===== config.mk =====
export PLATFORM = asap7
export DESIGN_NAME = fetch_ctrl
export DESIGN_NICKNAME = d
export VERILOG_FILES = /design/src/rtl/fetch_ctrl_pkg.sv /design/src/rtl/fetch_req_fifo.sv /design/src/rtl/fetch_ctrl.sv
export SDC_FILE = /design/constraint.sdc
export NUM_CORES = 1
export LEC_CHECK = 0
export BUFFER_PORTS_ARGS = -buffer_cell BUFx4_ASAP7_75t_R
export CAP_MARGIN = 20
export CORE_ASPECT_RATIO = 1.4
export CORE_MARGIN = 1
export CORE_UTILIZATION = 33
export CORNER = TC
export CTS_CLUSTER_DIAMETER = 25
export DETAILED_ROUTE_END_ITERATION = 7
export PLACE_DENSITY = 0.57
export SYNTH_ARGS = -nofsm -noshare
export SYNTH_HDL_FRONTEND = slang
export SYNTH_SLANG_ARGS = --single-unit

===== constraint.sdc =====
# times in ps, capacitances in fF
create_clock -name clk -period 1001 [get_ports clk]
set_input_delay 250.25 -clock clk [delete_from_list [all_inputs] [get_ports clk]]
set_output_delay 250.25 -clock clk [all_outputs]
set_load 1 [all_outputs]

===== src/rtl/fetch_ctrl_pkg.sv =====
// Shared types and constants for the fetch sequencer: FSM states, reset PC,
// fetch-pair width and the request-FIFO entry layout.
package fetch_ctrl_pkg;

   localparam logic [31:0] DEFAULT_RESET_PC = 32'h1c00_0000;
   localparam int unsigned FETCH_PAIR_W     = 64;

   typedef enum logic [1:0] {
      ST_RESET,
      ST_RUN,
      ST_DRAIN
   } fetch_state_e;

   typedef struct packed {
      logic [31:0] pc;
      logic [1:0]  plv;
      logic        drop;
   } req_ent_t;

endpackage


===== src/rtl/fetch_req_fifo.sv =====
// In-order tracker for outstanding icache requests; drop_all_i marks every
// held entry stale so its response is discarded on arrival.
module fetch_req_fifo
   import fetch_ctrl_pkg::*;
#(
   parameter int unsigned DEPTH = 2
) (
   input  logic     clk,
   input  logic     rstn,
   input  logic     push_i,
   input  req_ent_t entry_i,
   input  logic     pop_i,
   input  logic     drop_all_i,
   output req_ent_t head_o
);

   localparam int unsigned PW = (DEPTH > 1) ? $clog2(DEPTH) : 1;

   req_ent_t      mem_q [DEPTH];
   logic [PW-1:0] wr_ptr_q;
   logic [PW-1:0] rd_ptr_q;

   function automatic logic [PW-1:0] ptr_inc(input logic [PW-1:0] p);
      return (p == PW'(DEPTH - 1)) ? '0 : p + PW'(1);
   endfunction

   always_ff @(posedge clk or negedge rstn) begin
      if (!rstn) begin
         for (int unsigned i = 0; i < DEPTH; i++) mem_q[i] <= '0;
         wr_ptr_q <= '0;
         rd_ptr_q <= '0;
      end else begin
         if (drop_all_i) begin
            for (int unsigned i = 0; i < DEPTH; i++) mem_q[i].drop <= 1'b1;
         end
         if (push_i) begin
            mem_q[wr_ptr_q] <= entry_i;
            wr_ptr_q        <= ptr_inc(wr_ptr_q);
         end
         if (pop_i) rd_ptr_q <= ptr_inc(rd_ptr_q);
      end
   end

   assign head_o = mem_q[rd_ptr_q];

endmodule


===== src/rtl/fetch_ctrl.sv =====
// Fetch sequencer: credit-gated icache request issue, response forwarding to
// the fetch buffer, redirect/drain handling. Perf counters: FETCH_CTRL_PERF_EN.
module fetch_ctrl
   import fetch_ctrl_pkg::*;
#(
   parameter int unsigned QDEPTH       = 16,
   parameter int unsigned MAX_INFLIGHT = 2,
   parameter logic [31:0] RESET_PC     = DEFAULT_RESET_PC
) (
   input  logic                    clk,
   input  logic                    rstn,
   input  logic                    redirect_valid,
   input  logic [31:0]             redirect_pc,
   input  logic                    stall,
   input  logic [1:0]              plv_in,
   input  logic [1:0]              deq_cnt,
   output logic                    icache_req_valid,
   input  logic                    icache_req_ready,
   output logic [31:0]             icache_req_pc,
   input  logic                    icache_rsp_valid,
   output logic                    icache_rsp_ready,
   input  logic [FETCH_PAIR_W-1:0] icache_rsp_data,
   output logic                    fb_valid,
   output logic [31:0]             fb_pc,
   output logic [FETCH_PAIR_W-1:0] fb_ir,
   output logic                    fb_two,
   output logic [1:0]              fb_plv,
   output logic [31:0]             perf_credit_stall,
   output logic [31:0]             perf_drop
);

   localparam int unsigned OW = $clog2(QDEPTH + 1);
   localparam int unsigned IW = $clog2(MAX_INFLIGHT + 1);

   fetch_state_e            state_q, state_d;
   logic [31:0]             pc_q, pc_d;
   logic [IW-1:0]           inflight_q, inflight_d;
   logic [OW-1:0]           occ_q, occ_d;
   logic                    fb_valid_q;
   logic [31:0]             fb_pc_q;
   logic [FETCH_PAIR_W-1:0] fb_ir_q;
   logic                    fb_two_q;
   logic [1:0]              fb_plv_q;

   req_ent_t    head, push_ent;
   logic        room_ok, credit_ok, issue, req_fire, rsp_fire, rsp_keep, rsp_two;
   logic [31:0] occ_sum, remain;

   // Reserve two slots per outstanding request, including the one about to issue.
   assign credit_ok = (32'(QDEPTH) - 32'(occ_q)) >= ((32'(inflight_q) + 32'd1) << 1);
   assign room_ok   = (state_q == ST_RUN) && !stall && !redirect_valid &&
                      (32'(inflight_q) < 32'(MAX_INFLIGHT));
   assign issue     = room_ok && credit_ok;

   assign icache_req_valid = issue;
   assign icache_req_pc    = {pc_q[31:2], 2'b00};
   assign icache_rsp_ready = !stall;

   assign req_fire = issue && icache_req_ready;
   assign rsp_fire = icache_rsp_valid && !stall;
   assign rsp_keep = rsp_fire && !head.drop && !redirect_valid;
   assign rsp_two  = !head.pc[2];
   assign push_ent = '{pc: pc_q, plv: plv_in, drop: 1'b0};
   assign occ_sum  = 32'(occ_q) + (rsp_keep ? (rsp_two ? 32'd2 : 32'd1) : 32'd0);

   fetch_req_fifo #(.DEPTH(MAX_INFLIGHT)) u_req_fifo (
      .clk       (clk),
      .rstn      (rstn),
      .push_i    (req_fire),
      .entry_i   (push_ent),
      .pop_i     (rsp_fire),
      .drop_all_i(redirect_valid),
      .head_o    (head)
   );

   always_comb begin
      state_d    = state_q;
      pc_d       = pc_q;
      occ_d      = occ_q;
      remain     = 32'(inflight_q) - (rsp_fire ? 32'd1 : 32'd0);
      inflight_d = req_fire ? IW'(remain + 32'd1) : IW'(remain);

      if (redirect_valid) begin
         pc_d  = redirect_pc;
         occ_d = '0;
      end else begin
         if (req_fire) pc_d = {pc_q[31:3] + 29'd1, 3'b000};
         occ_d = (occ_sum < 32'(deq_cnt)) ? '0 : OW'(occ_sum - 32'(deq_cnt));
      end

      unique case (state_q)
         ST_RESET: state_d = ST_RUN;
         ST_RUN:   if (redirect_valid && remain != 32'd0) state_d = ST_DRAIN;
         ST_DRAIN: if (inflight_d == '0) state_d = ST_RUN;
         default:  state_d = ST_RESET;
      endcase
   end

   always_ff @(posedge clk or negedge rstn) begin
      if (!rstn) begin
         state_q    <= ST_RESET;
         pc_q       <= RESET_PC;
         inflight_q <= '0;
         occ_q      <= '0;
         fb_valid_q <= 1'b0;
         fb_pc_q    <= '0;
         fb_ir_q    <= '0;
         fb_two_q   <= 1'b0;
         fb_plv_q   <= '0;
      end else begin
         state_q    <= state_d;
         pc_q       <= pc_d;
         inflight_q <= inflight_d;
         occ_q      <= occ_d;
         fb_valid_q <= rsp_keep;
         if (rsp_keep) begin
            fb_pc_q  <= head.pc;
            fb_ir_q  <= icache_rsp_data;
            fb_two_q <= rsp_two;
            fb_plv_q <= head.plv;
         end
      end
   end

   assign fb_valid = fb_valid_q;
   assign fb_pc    = fb_pc_q;
   assign fb_ir    = fb_ir_q;
   assign fb_two   = fb_two_q;
   assign fb_plv   = fb_plv_q;

   occ_never_negative: assert property (@(posedge clk) disable iff (!rstn)
      !redirect_valid |-> (occ_sum >= 32'(deq_cnt)));

`ifdef FETCH_CTRL_PERF_EN
   logic [31:0] perf_cs_q, perf_drop_q;

   always_ff @(posedge clk or negedge rstn) begin
      if (!rstn) begin
         perf_cs_q   <= '0;
         perf_drop_q <= '0;
      end else begin
         perf_cs_q   <= perf_cs_q + 32'(room_ok && !credit_ok);
         perf_drop_q <= perf_drop_q + 32'(rsp_fire && !rsp_keep);
      end
   end

   assign perf_credit_stall = perf_cs_q;
   assign perf_drop         = perf_drop_q;
`else
   assign perf_credit_stall = '0;
   assign perf_drop         = '0;
`endif

endmodule


===== asap7_excerpts/config.mk =====
# Excerpt of asap7/config.mk
# The design's config.mk overrides what is set with ?=.
export DONT_USE_CELLS          = *x1p*_ASAP7* *xp*_ASAP7*
export DONT_USE_CELLS          += SDF* ICG*
export IO_PLACER_H             ?= M4
export IO_PLACER_V             ?= M5
export MIN_ROUTING_LAYER       ?= M2
export MIN_CLK_ROUTING_LAYER   ?= M4
export MAX_ROUTING_LAYER       ?= M7

===== asap7_excerpts/tech.lef =====
# Excerpt of asap7/lef/asap7_tech_1x_201209.lef
LAYER M1
  TYPE ROUTING ;
  DIRECTION VERTICAL ;
  PITCH 0.036 ;
  WIDTH 0.018 ;
END M1
LAYER M2
  TYPE ROUTING ;
  DIRECTION HORIZONTAL ;
  WIDTH 0.018 ;
  PITCH 0.045 0.036 ;
END M2
LAYER M3
  TYPE ROUTING ;
  DIRECTION VERTICAL ;
  PITCH 0.036 ;
  WIDTH 0.018 ;
END M3
LAYER M4
  TYPE ROUTING ;
  DIRECTION HORIZONTAL ;
  PITCH 0.048 ;
  WIDTH 0.024 ;
END M4
LAYER M5
  TYPE ROUTING ;
  DIRECTION VERTICAL ;
  PITCH 0.048 ;
  WIDTH 0.024 ;
END M5
LAYER M6
  TYPE ROUTING ;
  DIRECTION HORIZONTAL ;
  PITCH 0.064 ;
  WIDTH 0.032 ;
END M6
LAYER M7
  TYPE ROUTING ;
  DIRECTION VERTICAL ;
  PITCH 0.064 ;
  WIDTH 0.032 ;
  TYPE ROUTING ;
  DIRECTION VERTICAL ;
END M7
# Excerpt of asap7/lef/asap7sc7p5t_28_R_1x_220121a.lef
SITE asap7sc7p5t
  CLASS CORE ;
  SIZE 0.054 BY 0.270 ;
END asap7sc7p5t

===== asap7_excerpts/setRC.tcl =====
# Excerpt of asap7/setRC.tcl
# Resistance in kohm and capacitance in fF, per um of wire. Final timing uses extracted values instead.
set_layer_rc -layer M2 -resistance 4.62311E-02 -capacitance 1.84542E-01
set_layer_rc -layer M3 -resistance 3.63251E-02 -capacitance 1.53955E-01
set_layer_rc -layer M4 -resistance 2.03083E-02 -capacitance 1.89434E-01
set_layer_rc -layer M5 -resistance 1.93005E-02 -capacitance 1.71593E-01
set_layer_rc -layer M6 -resistance 1.18619E-02 -capacitance 1.76146E-01
set_layer_rc -layer M7 -resistance 1.25311E-02 -capacitance 1.47030E-01
set_wire_rc -signal -resistance 3.23151E-02 -capacitance 1.73323E-01
set_wire_rc -clock -resistance 5.13971E-02 -capacitance 1.44549E-01

===== asap7_excerpts/cells.lib =====
/* An excerpt, not the whole library; the values are those that the flow read. It holds, for a
   selection of cell families, the type with the most total area after synthesis of the first run.
   It also covers part of the worst setup path after synthesis of the first run. Delay tables are
   given for some arcs of that path, cut to the rows and columns near its slews and loads. Units and
   nominal conditions, the same in each file, are given once. Everything else is left out. */
/* asap7/lib/NLDM/asap7sc7p5t_AO_RVT_TT_nldm_211120.lib.gz */
library (asap7sc7p5t_AO_RVT_TT_nldm_211120) {
  delay_model : table_lookup;
  capacitive_load_unit (1,ff);
  leakage_power_unit : "1pW";
  time_unit : "1ps";
  voltage_unit : "1V";
  input_threshold_pct_fall : 50;
  input_threshold_pct_rise : 50;
  nom_temperature : 25;
  nom_voltage : 0.7;
  output_threshold_pct_fall : 50;
  output_threshold_pct_rise : 50;
  slew_lower_threshold_pct_fall : 10;
  slew_lower_threshold_pct_rise : 10;
  slew_upper_threshold_pct_fall : 90;
  slew_upper_threshold_pct_rise : 90;
  operating_conditions (PVT_0P7V_25C) {
    process : 1;
    temperature : 25;
    voltage : 0.7;
  }
  cell (AO21x1_ASAP7_75t_R) {
    area : 0.08748;
    leakage_power () {
      value : 121.333;
    }
    pin (Y) {
      direction : output;
      function : "(A1 * A2) + (B)";
      max_capacitance : 46.08;
    }
    pin (A1) {
      direction : input;
      capacitance : 0.556025;
    }
    pin (A2) {
      direction : input;
      capacitance : 0.57002;
    }
    pin (B) {
      direction : input;
      capacitance : 0.570737;
    }
  }
}
/* asap7/lib/NLDM/asap7sc7p5t_INVBUF_RVT_TT_nldm_220122.lib.gz */
library (asap7sc7p5t_INVBUF_RVT_TT_nldm_211120) {
  cell (BUFx2_ASAP7_75t_R) {
    area : 0.0729;
    leakage_power () {
      value : 136.426;
    }
    pin (Y) {
      direction : output;
      function : "A";
      max_capacitance : 92.16;
    }
    pin (A) {
      direction : input;
      capacitance : 0.534279;
    }
  }
}
/* asap7/lib/NLDM/asap7sc7p5t_SEQ_RVT_TT_nldm_220123.lib */
library (asap7sc7p5t_SEQ_RVT_TT_nldm_220123) {
  cell (DFFASRHQNx1_ASAP7_75t_R) {
    area : 0.37908;
    leakage_power () {
      value : 288.555;
    }
    pin (QN) {
      direction : output;
      function : "IQN";
      max_capacitance : 46.08;
    }
    pin (CLK) {
      direction : input;
      capacitance : 0.462899;
    }
    pin (D) {
      direction : input;
      capacitance : 0.561679;
    }
    pin (RESETN) {
      direction : input;
      capacitance : 0.73979;
    }
    pin (SETN) {
      direction : input;
      capacitance : 1.07945;
    }
    ff (IQN,IQNN) {
      clear : "!SETN";
      clocked_on : "CLK";
      next_state : "!D";
      preset : "!RESETN";
    }
  }
}
/* asap7/lib/NLDM/asap7sc7p5t_SIMPLE_RVT_TT_nldm_211120.lib.gz */
library (asap7sc7p5t_SIMPLE_RVT_TT_nldm_211120) {
  lu_table_template (delay_template_7x7_x1) {
    variable_1 : input_net_transition;
    variable_2 : total_output_net_capacitance;
  }
  cell (AND3x1_ASAP7_75t_R) {
    area : 0.08748;
    pin (Y) {
      direction : output;
      function : "(A * B * C)";
      max_capacitance : 46.08;
      timing () {
        related_pin : "C";
        timing_sense : positive_unate;
        timing_type : combinational;
        cell_rise (delay_template_7x7_x1) {
          index_1 ("10, 20, 40");
          index_2 ("0.72, 1.44");
          values ( \
            "24.2844, 28.0267", \
            "26.0358, 29.7683", \
            "28.9377, 32.7618" \
          );
        }
      }
    }
    pin (A) {
      direction : input;
      capacitance : 0.589755;
    }
    pin (B) {
      direction : input;
      capacitance : 0.553015;
    }
    pin (C) {
      direction : input;
      capacitance : 0.55229;
    }
  }
  cell (AND4x1_ASAP7_75t_R) {
    area : 0.10206;
    pin (Y) {
      direction : output;
      function : "(A * B * C * D)";
      max_capacitance : 46.08;
      timing () {
        related_pin : "D";
        timing_sense : positive_unate;
        timing_type : combinational;
        cell_rise (delay_template_7x7_x1) {
          index_1 ("10, 20");
          index_2 ("0.72, 1.44, 2.88");
          values ( \
            "30.4969, 34.6569, 41.6379", \
            "32.0554, 36.2086, 43.1849" \
          );
        }
      }
    }
    pin (A) {
      direction : input;
      capacitance : 0.59462;
    }
    pin (B) {
      direction : input;
      capacitance : 0.552521;
    }
    pin (C) {
      direction : input;
      capacitance : 0.549304;
    }
    pin (D) {
      direction : input;
      capacitance : 0.567779;
    }
  }
  cell (NOR2x1_ASAP7_75t_R) {
    area : 0.08748;
    pin (Y) {
      direction : output;
      function : "(!A * !B)";
      max_capacitance : 46.08;
      timing () {
        related_pin : "A";
        timing_sense : negative_unate;
        timing_type : combinational;
        cell_rise (delay_template_7x7_x1) {
          index_1 ("5, 10, 20");
          index_2 ("1.44, 2.88");
          values ( \
            "12.3667, 18.0219", \
            "13.9278, 19.6124", \
            "16.6966, 22.4117" \
          );
        }
      }
    }
    pin (A) {
      direction : input;
      capacitance : 1.00136;
    }
    pin (B) {
      direction : input;
      capacitance : 1.01718;
    }
  }
}

Use of the excerpt's cells after synthesis of the first run
{"cell_type": "DFFASRHQNx1", "n": 213, "area_um2": 80.744}
{"cell_type": "AO21x1", "n": 141, "area_um2": 12.335}
{"cell_type": "BUFx2", "n": 154, "area_um2": 11.227}
{"cell_type": "AND3x1", "n": 72, "area_um2": 6.299}
{"cell_type": "NOR2x1", "n": 19, "area_um2": 1.662}
{"cell_type": "AND4x1", "n": 5, "area_um2": 0.510}
{"cell_type": "types not in the excerpt (31)", "n": 516, "area_um2": 42.369}
{"cell_type": "all cells", "n": 1120, "area_um2": 155.146}

Slew, load and delay along the worst setup path after synthesis of the first run
Ideal clock, no wire load.
{"block": "synth_path_start", "path_type": "input to output", "port_arrival_ps": 250.2}
{"cell_type": "NOR2x1", "pins": "A -> Y", "edge_in_out": "fall -> rise", "in_slew_ps": 0.0, "output_load_fF": 1.60, "cell_delay_ps": 11.4, "out_arrival_ps": 261.7}
{"cell_type": "AND4x1", "pins": "D -> Y", "edge_in_out": "rise -> rise", "in_slew_ps": 18.1, "output_load_fF": 0.55, "cell_delay_ps": 30.8, "out_arrival_ps": 292.5}
{"cell_type": "AND3x1", "pins": "C -> Y", "edge_in_out": "rise -> rise", "in_slew_ps": 13.8, "output_load_fF": 1.00, "cell_delay_ps": 26.4, "out_arrival_ps": 318.9}
{"block": "synth_capture", "arrival_ps": 318.9, "required_ps": 750.7, "path_slack_ps": 431.9}

==> impl_metrics.yaml, run 1 <==
status:
  status: "complete, no violations"
timing:
  final-hold-violation-count: 0
  setup_viol_count_final: 0
  timing_max_transition_violations_final: 0
  finalCriticalPeriod_ps: 705
  grt_setup_unrepaired: "false"
  worstMarginPinSlew_ps: 273
  timing.max_slew.rel_slack_pct: 14.7
  fmaxAchievable_mhz: 1420
  finalSetupTns_ps: 0
  fin_worst_skew_ps: 6.74
  final_min_period_over_clock_period_pct: 70.5
logic_synthesis:
  synthesis.instances: 1120
  synth-seq-cells: 213
  syn_area_per_cell_um2: 0.139
  synth.yosys.seq_area_share_pct: 52.0
  synth.cell_area_um2: 155
  unique_masters_post_synth: 37
  synthesis.yosys.warnings: 1
routing:
  detail_route.wl_per_cell_um: 2.23
  route.detailed.drc: 0
  vias_per_cell: 6.56
  m2_layer_wirelength_in_the_final_routing_mm: 1.48
  drt_pass1_iterations: 4
  final_wl_mm: 3.78
  final_antenna_net_count: 0
  routed-via-count: 11100
  m3RoutedLength_mm: 1.72
  m4WireLength_um: 477
  detailedRoute.firstIterationViolations: 223
layout:
  final_layout_size_suffix_gt1_share_pct: 28.1
  fin_util_pct: 41.3
  final_nets: 1606
  diodes: 0
  final.fill_count: 2359
  syn_to_final_growth_pct: 23.4
  most_frequent_cells_in_the_layout: "BUFx4 (236), DFFASRHQNx1 (213), TIEHIx1 (213), INVx1 (188), AO21x1 (140)"
  layout_commonest_cell: "BUFx4"
worst_setup_path:
  critical_path.startpoint: "u_req_fifo.rd_ptr_q$_DFFE_PN0P_"
  critical_path.top_delay_family: "buffers and inverters"
  setup.reg_to_reg.worst_slack_ps: 296
  setup.worst_path.class: "flip-flop to flip-flop"
  worst-r2r-cell-count: 7
  timing.rr.end: "fb_plv[0]$_DFFE_PN0P_"
  cpPeakStageDelay_ps: 150
  timing.critical_path.to: "fb_plv[0]$_DFFE_PN0P_"
  worst_path_max_delay_cell: "DFFASRHQNx1"
  worstSetupStartpointType: "flip-flop"
  worstPathMaxFanout: 68
  crit-reg2reg-launch: "u_req_fifo.rd_ptr_q$_DFFE_PN0P_"
  critical_path.n_buffers_inverters: 3
  crit_chain: "INVx2 -> AO21x2 -> BUFx3 -> NAND2x2 -> INVx1 -> OA211x2 -> AO21x1"
  worst-endpoint-arrival_ps: 776
  critical_path_cell_count: 7
  timing.critical_path.required_ps: 1071
  worst_setup_path_end_kind: "flip-flop"
clock_tree:
  cts.path.max_buffers: 3
  postcts_resize_cnt: 0
  cts_hold_buffers: 0
  tritoncts: "done"
  cts_num_sinks: 213
  cts_setup_buffers: 0
  clk-insertion-delay-late_ps: 81
  cts-htree-levels: 1
  clk_pin_slew_worst_paths_ps: 17
  tritoncts.num_buffers: 13
  clock_tree.root_cell: "BUFx8"
floorplanning:
  rows: 94
  fp.dieArea_um2: 562
  die_y_um: 27.7
  core_area_um2: 463
  floorplan.die.width_um: 20.3
  floorplan.initialDensity_pct: 33.5
  io_pins: 304
grt:
  grt_remaining_overflow: 0
  track_usage_pct: 7.93
  via_count_of_the_first_global_routing_pass: 9934
  largest_net_degree_at_the_start_of_global_routing: 129
  grt_pass1_wl_mm: 5.74
placed_design:
  hpwl_mm: 2.63
  gp_congestion: 0.547
  buffer_ports.inserted: 237
power:
  vdd.ir_drop.worst_uv: 1560
  power_per_cell_area_mw_per_mm2: 4940
  p_leak_nw: 144
min_path:
  hp-class: "flip-flop to flip-flop"
job:
  drv.max_cap_violation_count: 0
registers in the layout, summed over array words and instances, names as in the netlist, 2 cells and up:
register and count:
occ_q 5, fb_ir 64, fb_plv 2, fb_pc 32
state_q 2, u_req_fifo.mem_q 70, pc_q 32, inflight_q 2
logic make-up after synthesis:
logic type | share of synthesized area (%)
buffers and inverters | 12.9
AO/OA/AOI/OAI | 17.9
AND/OR/NAND/NOR | 15.0
flip-flops | 52.0
XOR/XNOR | 1.89
adder cells (fa/ha/maj) | 0.216
other | 0.0564
worst register-to-register path: cells and delay by family, from the launching register on:
kind | cells | stage delay (ps)
compound gates | 3 | 162
flops | 1 | 150
buf+inv | 3 | 252
simple gates | 1 | 133
synthesized netlist by cell type:
library cell | instances | share of area, %
AO222x2 | 1 | 0.11
TIELOx1 | 1 | 0.028
AO32x1 | 13 | 0.98
FAx1 | 1 | 0.13
AND2x2 | 22 | 1.2
OA21x2 | 66 | 4.3
AND4x1 | 5 | 0.33
XNOR2x1 | 3 | 0.34
AND5x1 | 2 | 0.15
BUFx6f | 1 | 0.094
AO211x2 | 1 | 0.15
BUFx3 | 4 | 0.23
AOI211x1 | 1 | 0.11
NOR2x1 | 19 | 1.1
OA211x2 | 38 | 2.9
AO22x1 | 4 | 0.34
AOI21x1 | 6 | 0.45
INVx2 | 1 | 0.038
BUFx2 | 154 | 7.2
OR5x1 | 8 | 0.60
OR3x1 | 41 | 2.3
OR2x2 | 6 | 0.34
XOR2x2 | 2 | 0.21
AO21x2 | 2 | 0.13
OAI21x1 | 2 | 0.15
AO21x1 | 141 | 8.0
DFFASRHQNx1 | 213 | 52
NAND3x1 | 1 | 0.10
NAND2x2 | 2 | 0.19
AND3x1 | 72 | 4.1
AO221x1 | 3 | 0.28
INVx1 | 188 | 5.3
NAND2x1 | 72 | 4.1
OR4x1 | 9 | 0.59
TIEHIx1 | 1 | 0.028
MAJx2 | 1 | 0.085
XNOR2x2 | 13 | 1.3
where the power goes:
group,total (mW),switching [mW],internal (mW)
sequential,0.403,0.0531,0.350
combinational,0.350,0.157,0.193
clock,0.192,0.0885,0.104
total,0.946,0.299,0.647
metal layers:
metal  vias to the layer above  share of wire [%]  global-route usage, %
M6                           0                  0                      0
M4                         100                 13                   2.84
M7                           -                  0                      0
M3                         731                 46                   15.3
M5                           0                2.7                   1.63
M2                        6260                 39                   19.3
M1                        4016                  -                      -
layout make-up:
type                       instances  area, um^2  area share, %
clock buffer                      19        4.90           2.56
clock inverter                     2       0.408          0.213
inverter                         189        8.28           4.33
multi-input combinational        557        54.3           28.4
sequential                       213        80.7           42.2
tap                              188        5.48           2.86
tie                              279        12.2           6.38
timing repair buffer             246        25.1           13.1
worst min-delay path by stage:
stage,to,startpoint,cells past startpoint
finish,u_req_fifo.mem_q[35]$_DFF_PN0_,u_req_fifo.mem_q[35]$_DFF_PN0_,1
global route,u_req_fifo.mem_q[35]$_DFF_PN0_,u_req_fifo.mem_q[35]$_DFF_PN0_,1
CTS,u_req_fifo.mem_q[35]$_DFF_PN0_,u_req_fifo.mem_q[35]$_DFF_PN0_,1
detailed placement,u_req_fifo.mem_q[35]$_DFF_PN0_,u_req_fifo.mem_q[35]$_DFF_PN0_,1
global placement,u_req_fifo.mem_q[35]$_DFF_PN0_,u_req_fifo.mem_q[35]$_DFF_PN0_,1
floorplan,u_req_fifo.mem_q[35]$_DFF_PN0_,u_req_fifo.mem_q[35]$_DFF_PN0_,1
metrics by stage:
step / setup slack (ps) / total power, mW / hold slack [ps] / cell area (um^2) / cells
after global placement: 292 / 0.759 / 56.3 / 186 / 1672
after global routing: 246 / 0.982 / 60.1 / 191 / 1693
after detailed placement: 285 / 0.761 / 58.3 / 186 / 1672
final: 296 / 0.946 / 57.8 / 191 / 1693
after CTS: 282 / 0.954 / 57.8 / 191 / 1693
after floorplan: 432 / 0.638 / 54.2 / 167 / 1397
Power figures use the tool's default switching activity.
==> inputs of run 2 (changes only) <==
==> constraint.sdc (replaced) <==
# times in ps, capacitances in fF
create_clock -name clk -period 720 [get_ports clk]
set_input_delay 180 -clock clk [delete_from_list [all_inputs] [get_ports clk]]
set_output_delay 180 -clock clk [all_outputs]
set_load 1 [all_outputs]
==> run 2 against run 1 <==
  * Final area is 0.74% higher
  * Sequential power is 36% higher
  * Combinational power is 43% higher
  * Largest cell class unchanged
  * First-iteration DRC count is 37% higher
  * Worst setup slack worse by 100 ps
  * Utilization is 0.31 points higher
  * Die area stayed put
  * Clock skew is 1.7 ps higher
  * Non-clock buffer count is 6 higher
  * Largest power group unchanged
  * Clock power is 46% higher
==> impl_metrics.yaml, run 2 (same netlist as run 1, synthesis figures left out) <==
clock_tree:
  clk-insertion-delay-late_ps: 84
  clk_pin_slew_worst_paths_ps: 18
  cts-htree-levels: 1
  clock_tree.root_cell: "BUFx8"
  cts_num_sinks: 213
  tritoncts.num_buffers: 14
  tritoncts: "done"
  cts.path.max_buffers: 3
  cts_setup_buffers: 0
  postcts_resize_cnt: 0
  cts_hold_buffers: 0
timing:
  grt_setup_unrepaired: "false"
  fin_worst_skew_ps: 8.49
  fmaxAchievable_mhz: 1910
  finalCriticalPeriod_ps: 525
  finalSetupTns_ps: 0
  final_critical_path_setup_slack_ps: 195
  timing_max_transition_violations_final: 0
  setup_viol_count_final: 0
  worstMarginPinSlew_ps: 239
  timing.max_slew.rel_slack_pct: 25.2
  final_min_period_over_clock_period_pct: 72.9
  final-hold-violation-count: 0
layout:
  max_flop_register: "u_req_fifo.mem_q"
  fin_util_pct: 41.6
  final_nets: 1613
  layout_commonest_cell: "BUFx4"
  finish.instance_area_um2: 193
  diodes: 0
  largest_register_ffs: 70
  final_layout_size_suffix_gt1_share_pct: 28.5
  syn_to_final_growth_pct: 24.3
  most_frequent_cells_in_the_layout: "BUFx4 (236), DFFASRHQNx1 (213), TIEHIx1 (213), INVx1 (188), AO21x1 (140)"
routing:
  detailedRoute.firstIterationViolations: 306
  detail_route.wl_per_cell_um: 2.26
  final_antenna_net_count: 0
  drt_pass1_iterations: 4
  route.detailed.drc: 0
  final_wl_mm: 3.85
  vias_per_cell: 6.60
  routed-via-count: 11200
worst_setup_path:
  worst-r2r-cell-count: 8
  worst-endpoint-arrival_ps: 587
  worst_setup_path_end_kind: "flip-flop"
  worstSetupStartpointType: "input port"
  worstPathMaxFanout: 39
  timing.critical_path.required_ps: 782
  setup.worst_path.class: "input port to flip-flop"
grt:
  grt_pass1_wl_mm: 5.79
  largest_net_degree_at_the_start_of_global_routing: 106
  via_count_of_the_first_global_routing_pass: 9993
  grt_remaining_overflow: 0
  track_usage_pct: 8.08
min_path:
  min_path_cells: 1
  hp-class: "flip-flop to flip-flop"
floorplanning:
  fp.dieArea_um2: 562
  rows: 94
  floorplan.die.width_um: 20.3
  die_y_um: 27.7
  core_area_um2: 463
  io_pins: 304
  floorplan.initialDensity_pct: 33.5
placed_design:
  dpl_cell_area_um2: 187
  hpwl_mm: 2.66
  gp_congestion: 0.550
  pre_cts_slack_ps: 107
  buffer_ports.inserted: 237
power:
  vdd.ir_drop.worst_uv: 2670
  p_leak_nw: 146
  design_power_mw: 1.33
  power_per_cell_area_mw_per_mm2: 6900
job:
  drv.max_cap_violation_count: 0
status:
  status: "complete, no violations"
run 2: cell count changes in the layout (fill, tap and decap cells not counted), moves of 2 or more:
cell,change
BUFx10,-3
BUFx6f,+2
BUFx16f,+2
BUFx3,+3
BUFx2,+4
run 2: layout make-up:
class	count	area, um^2
clock buffers	22	5.22
well taps	188	5.48
fillers	2366	270
repair buffers	252	26.1
clock inverters	2	0.510
inverters	189	8.28
tie cells	279	12.2
flip-flops and latches	213	80.7
multi-input cells	557	54.3
run 2: final timing paths:
| check | to | from | slack [ps] |
|---|---|---|---|
| max | occ_q[3]$_DFF_PN0_ | redirect_valid | 195 |
| min | u_req_fifo.mem_q[35]$_DFF_PN0_ | u_req_fifo.mem_q[35]$_DFF_PN0_ | 57 |
| max reg2reg | fb_pc[14]$_DFFE_PN0P_ | u_req_fifo.rd_ptr_q$_DFFE_PN0P_ | 204 |
| min reg2reg | u_req_fifo.mem_q[35]$_DFF_PN0_ | u_req_fifo.mem_q[35]$_DFF_PN0_ | 57 |
| max in group asynchronous | fb_pc[13]$_DFFE_PN0P_ | rstn | 437 |
| min in group asynchronous | fb_ir[49]$_DFFE_PN0P_ | rstn | 97 |
run 2: metal layers:
layer | wire (um) | track usage [%] | up-vias
M1 | - | - | 4033
M2 | 1500 | 19.3 | 6400
M3 | 1780 | 15.7 | 699
M4 | 476 | 3.18 | 97
M5 | 100 | 1.63 | 0
M6 | 0 | 0 | 0
M7 | 0 | 0 | -
run 2: power by group:
group          total [mW]  internal (mW)  leakage [nW]  switching (mW)
clock network       0.280          0.152          8.34           0.128
logic               0.500          0.269           103           0.231
registers           0.549          0.487          35.1          0.0626
total                1.33          0.908           146           0.422
run 2: metrics by stage:
stage,std cells,hold WS (ps)
finish,1702,56.6
global route,1702,58.3
CTS,1701,56.3
detailed placement,1677,56.8
global placement,1677,56.4
floorplan,1397,54.2
run 2: critical path, cell delays in order:
cell     delay [ps]
BUFx4            39
NOR2x1           29
AND2x2           77
AND3x1           54
XNOR2x2          43
NAND2x1          15
FAx1             38
AND2x2           35
AO22x1           26
XNOR2x2          27
NOR2x1            9
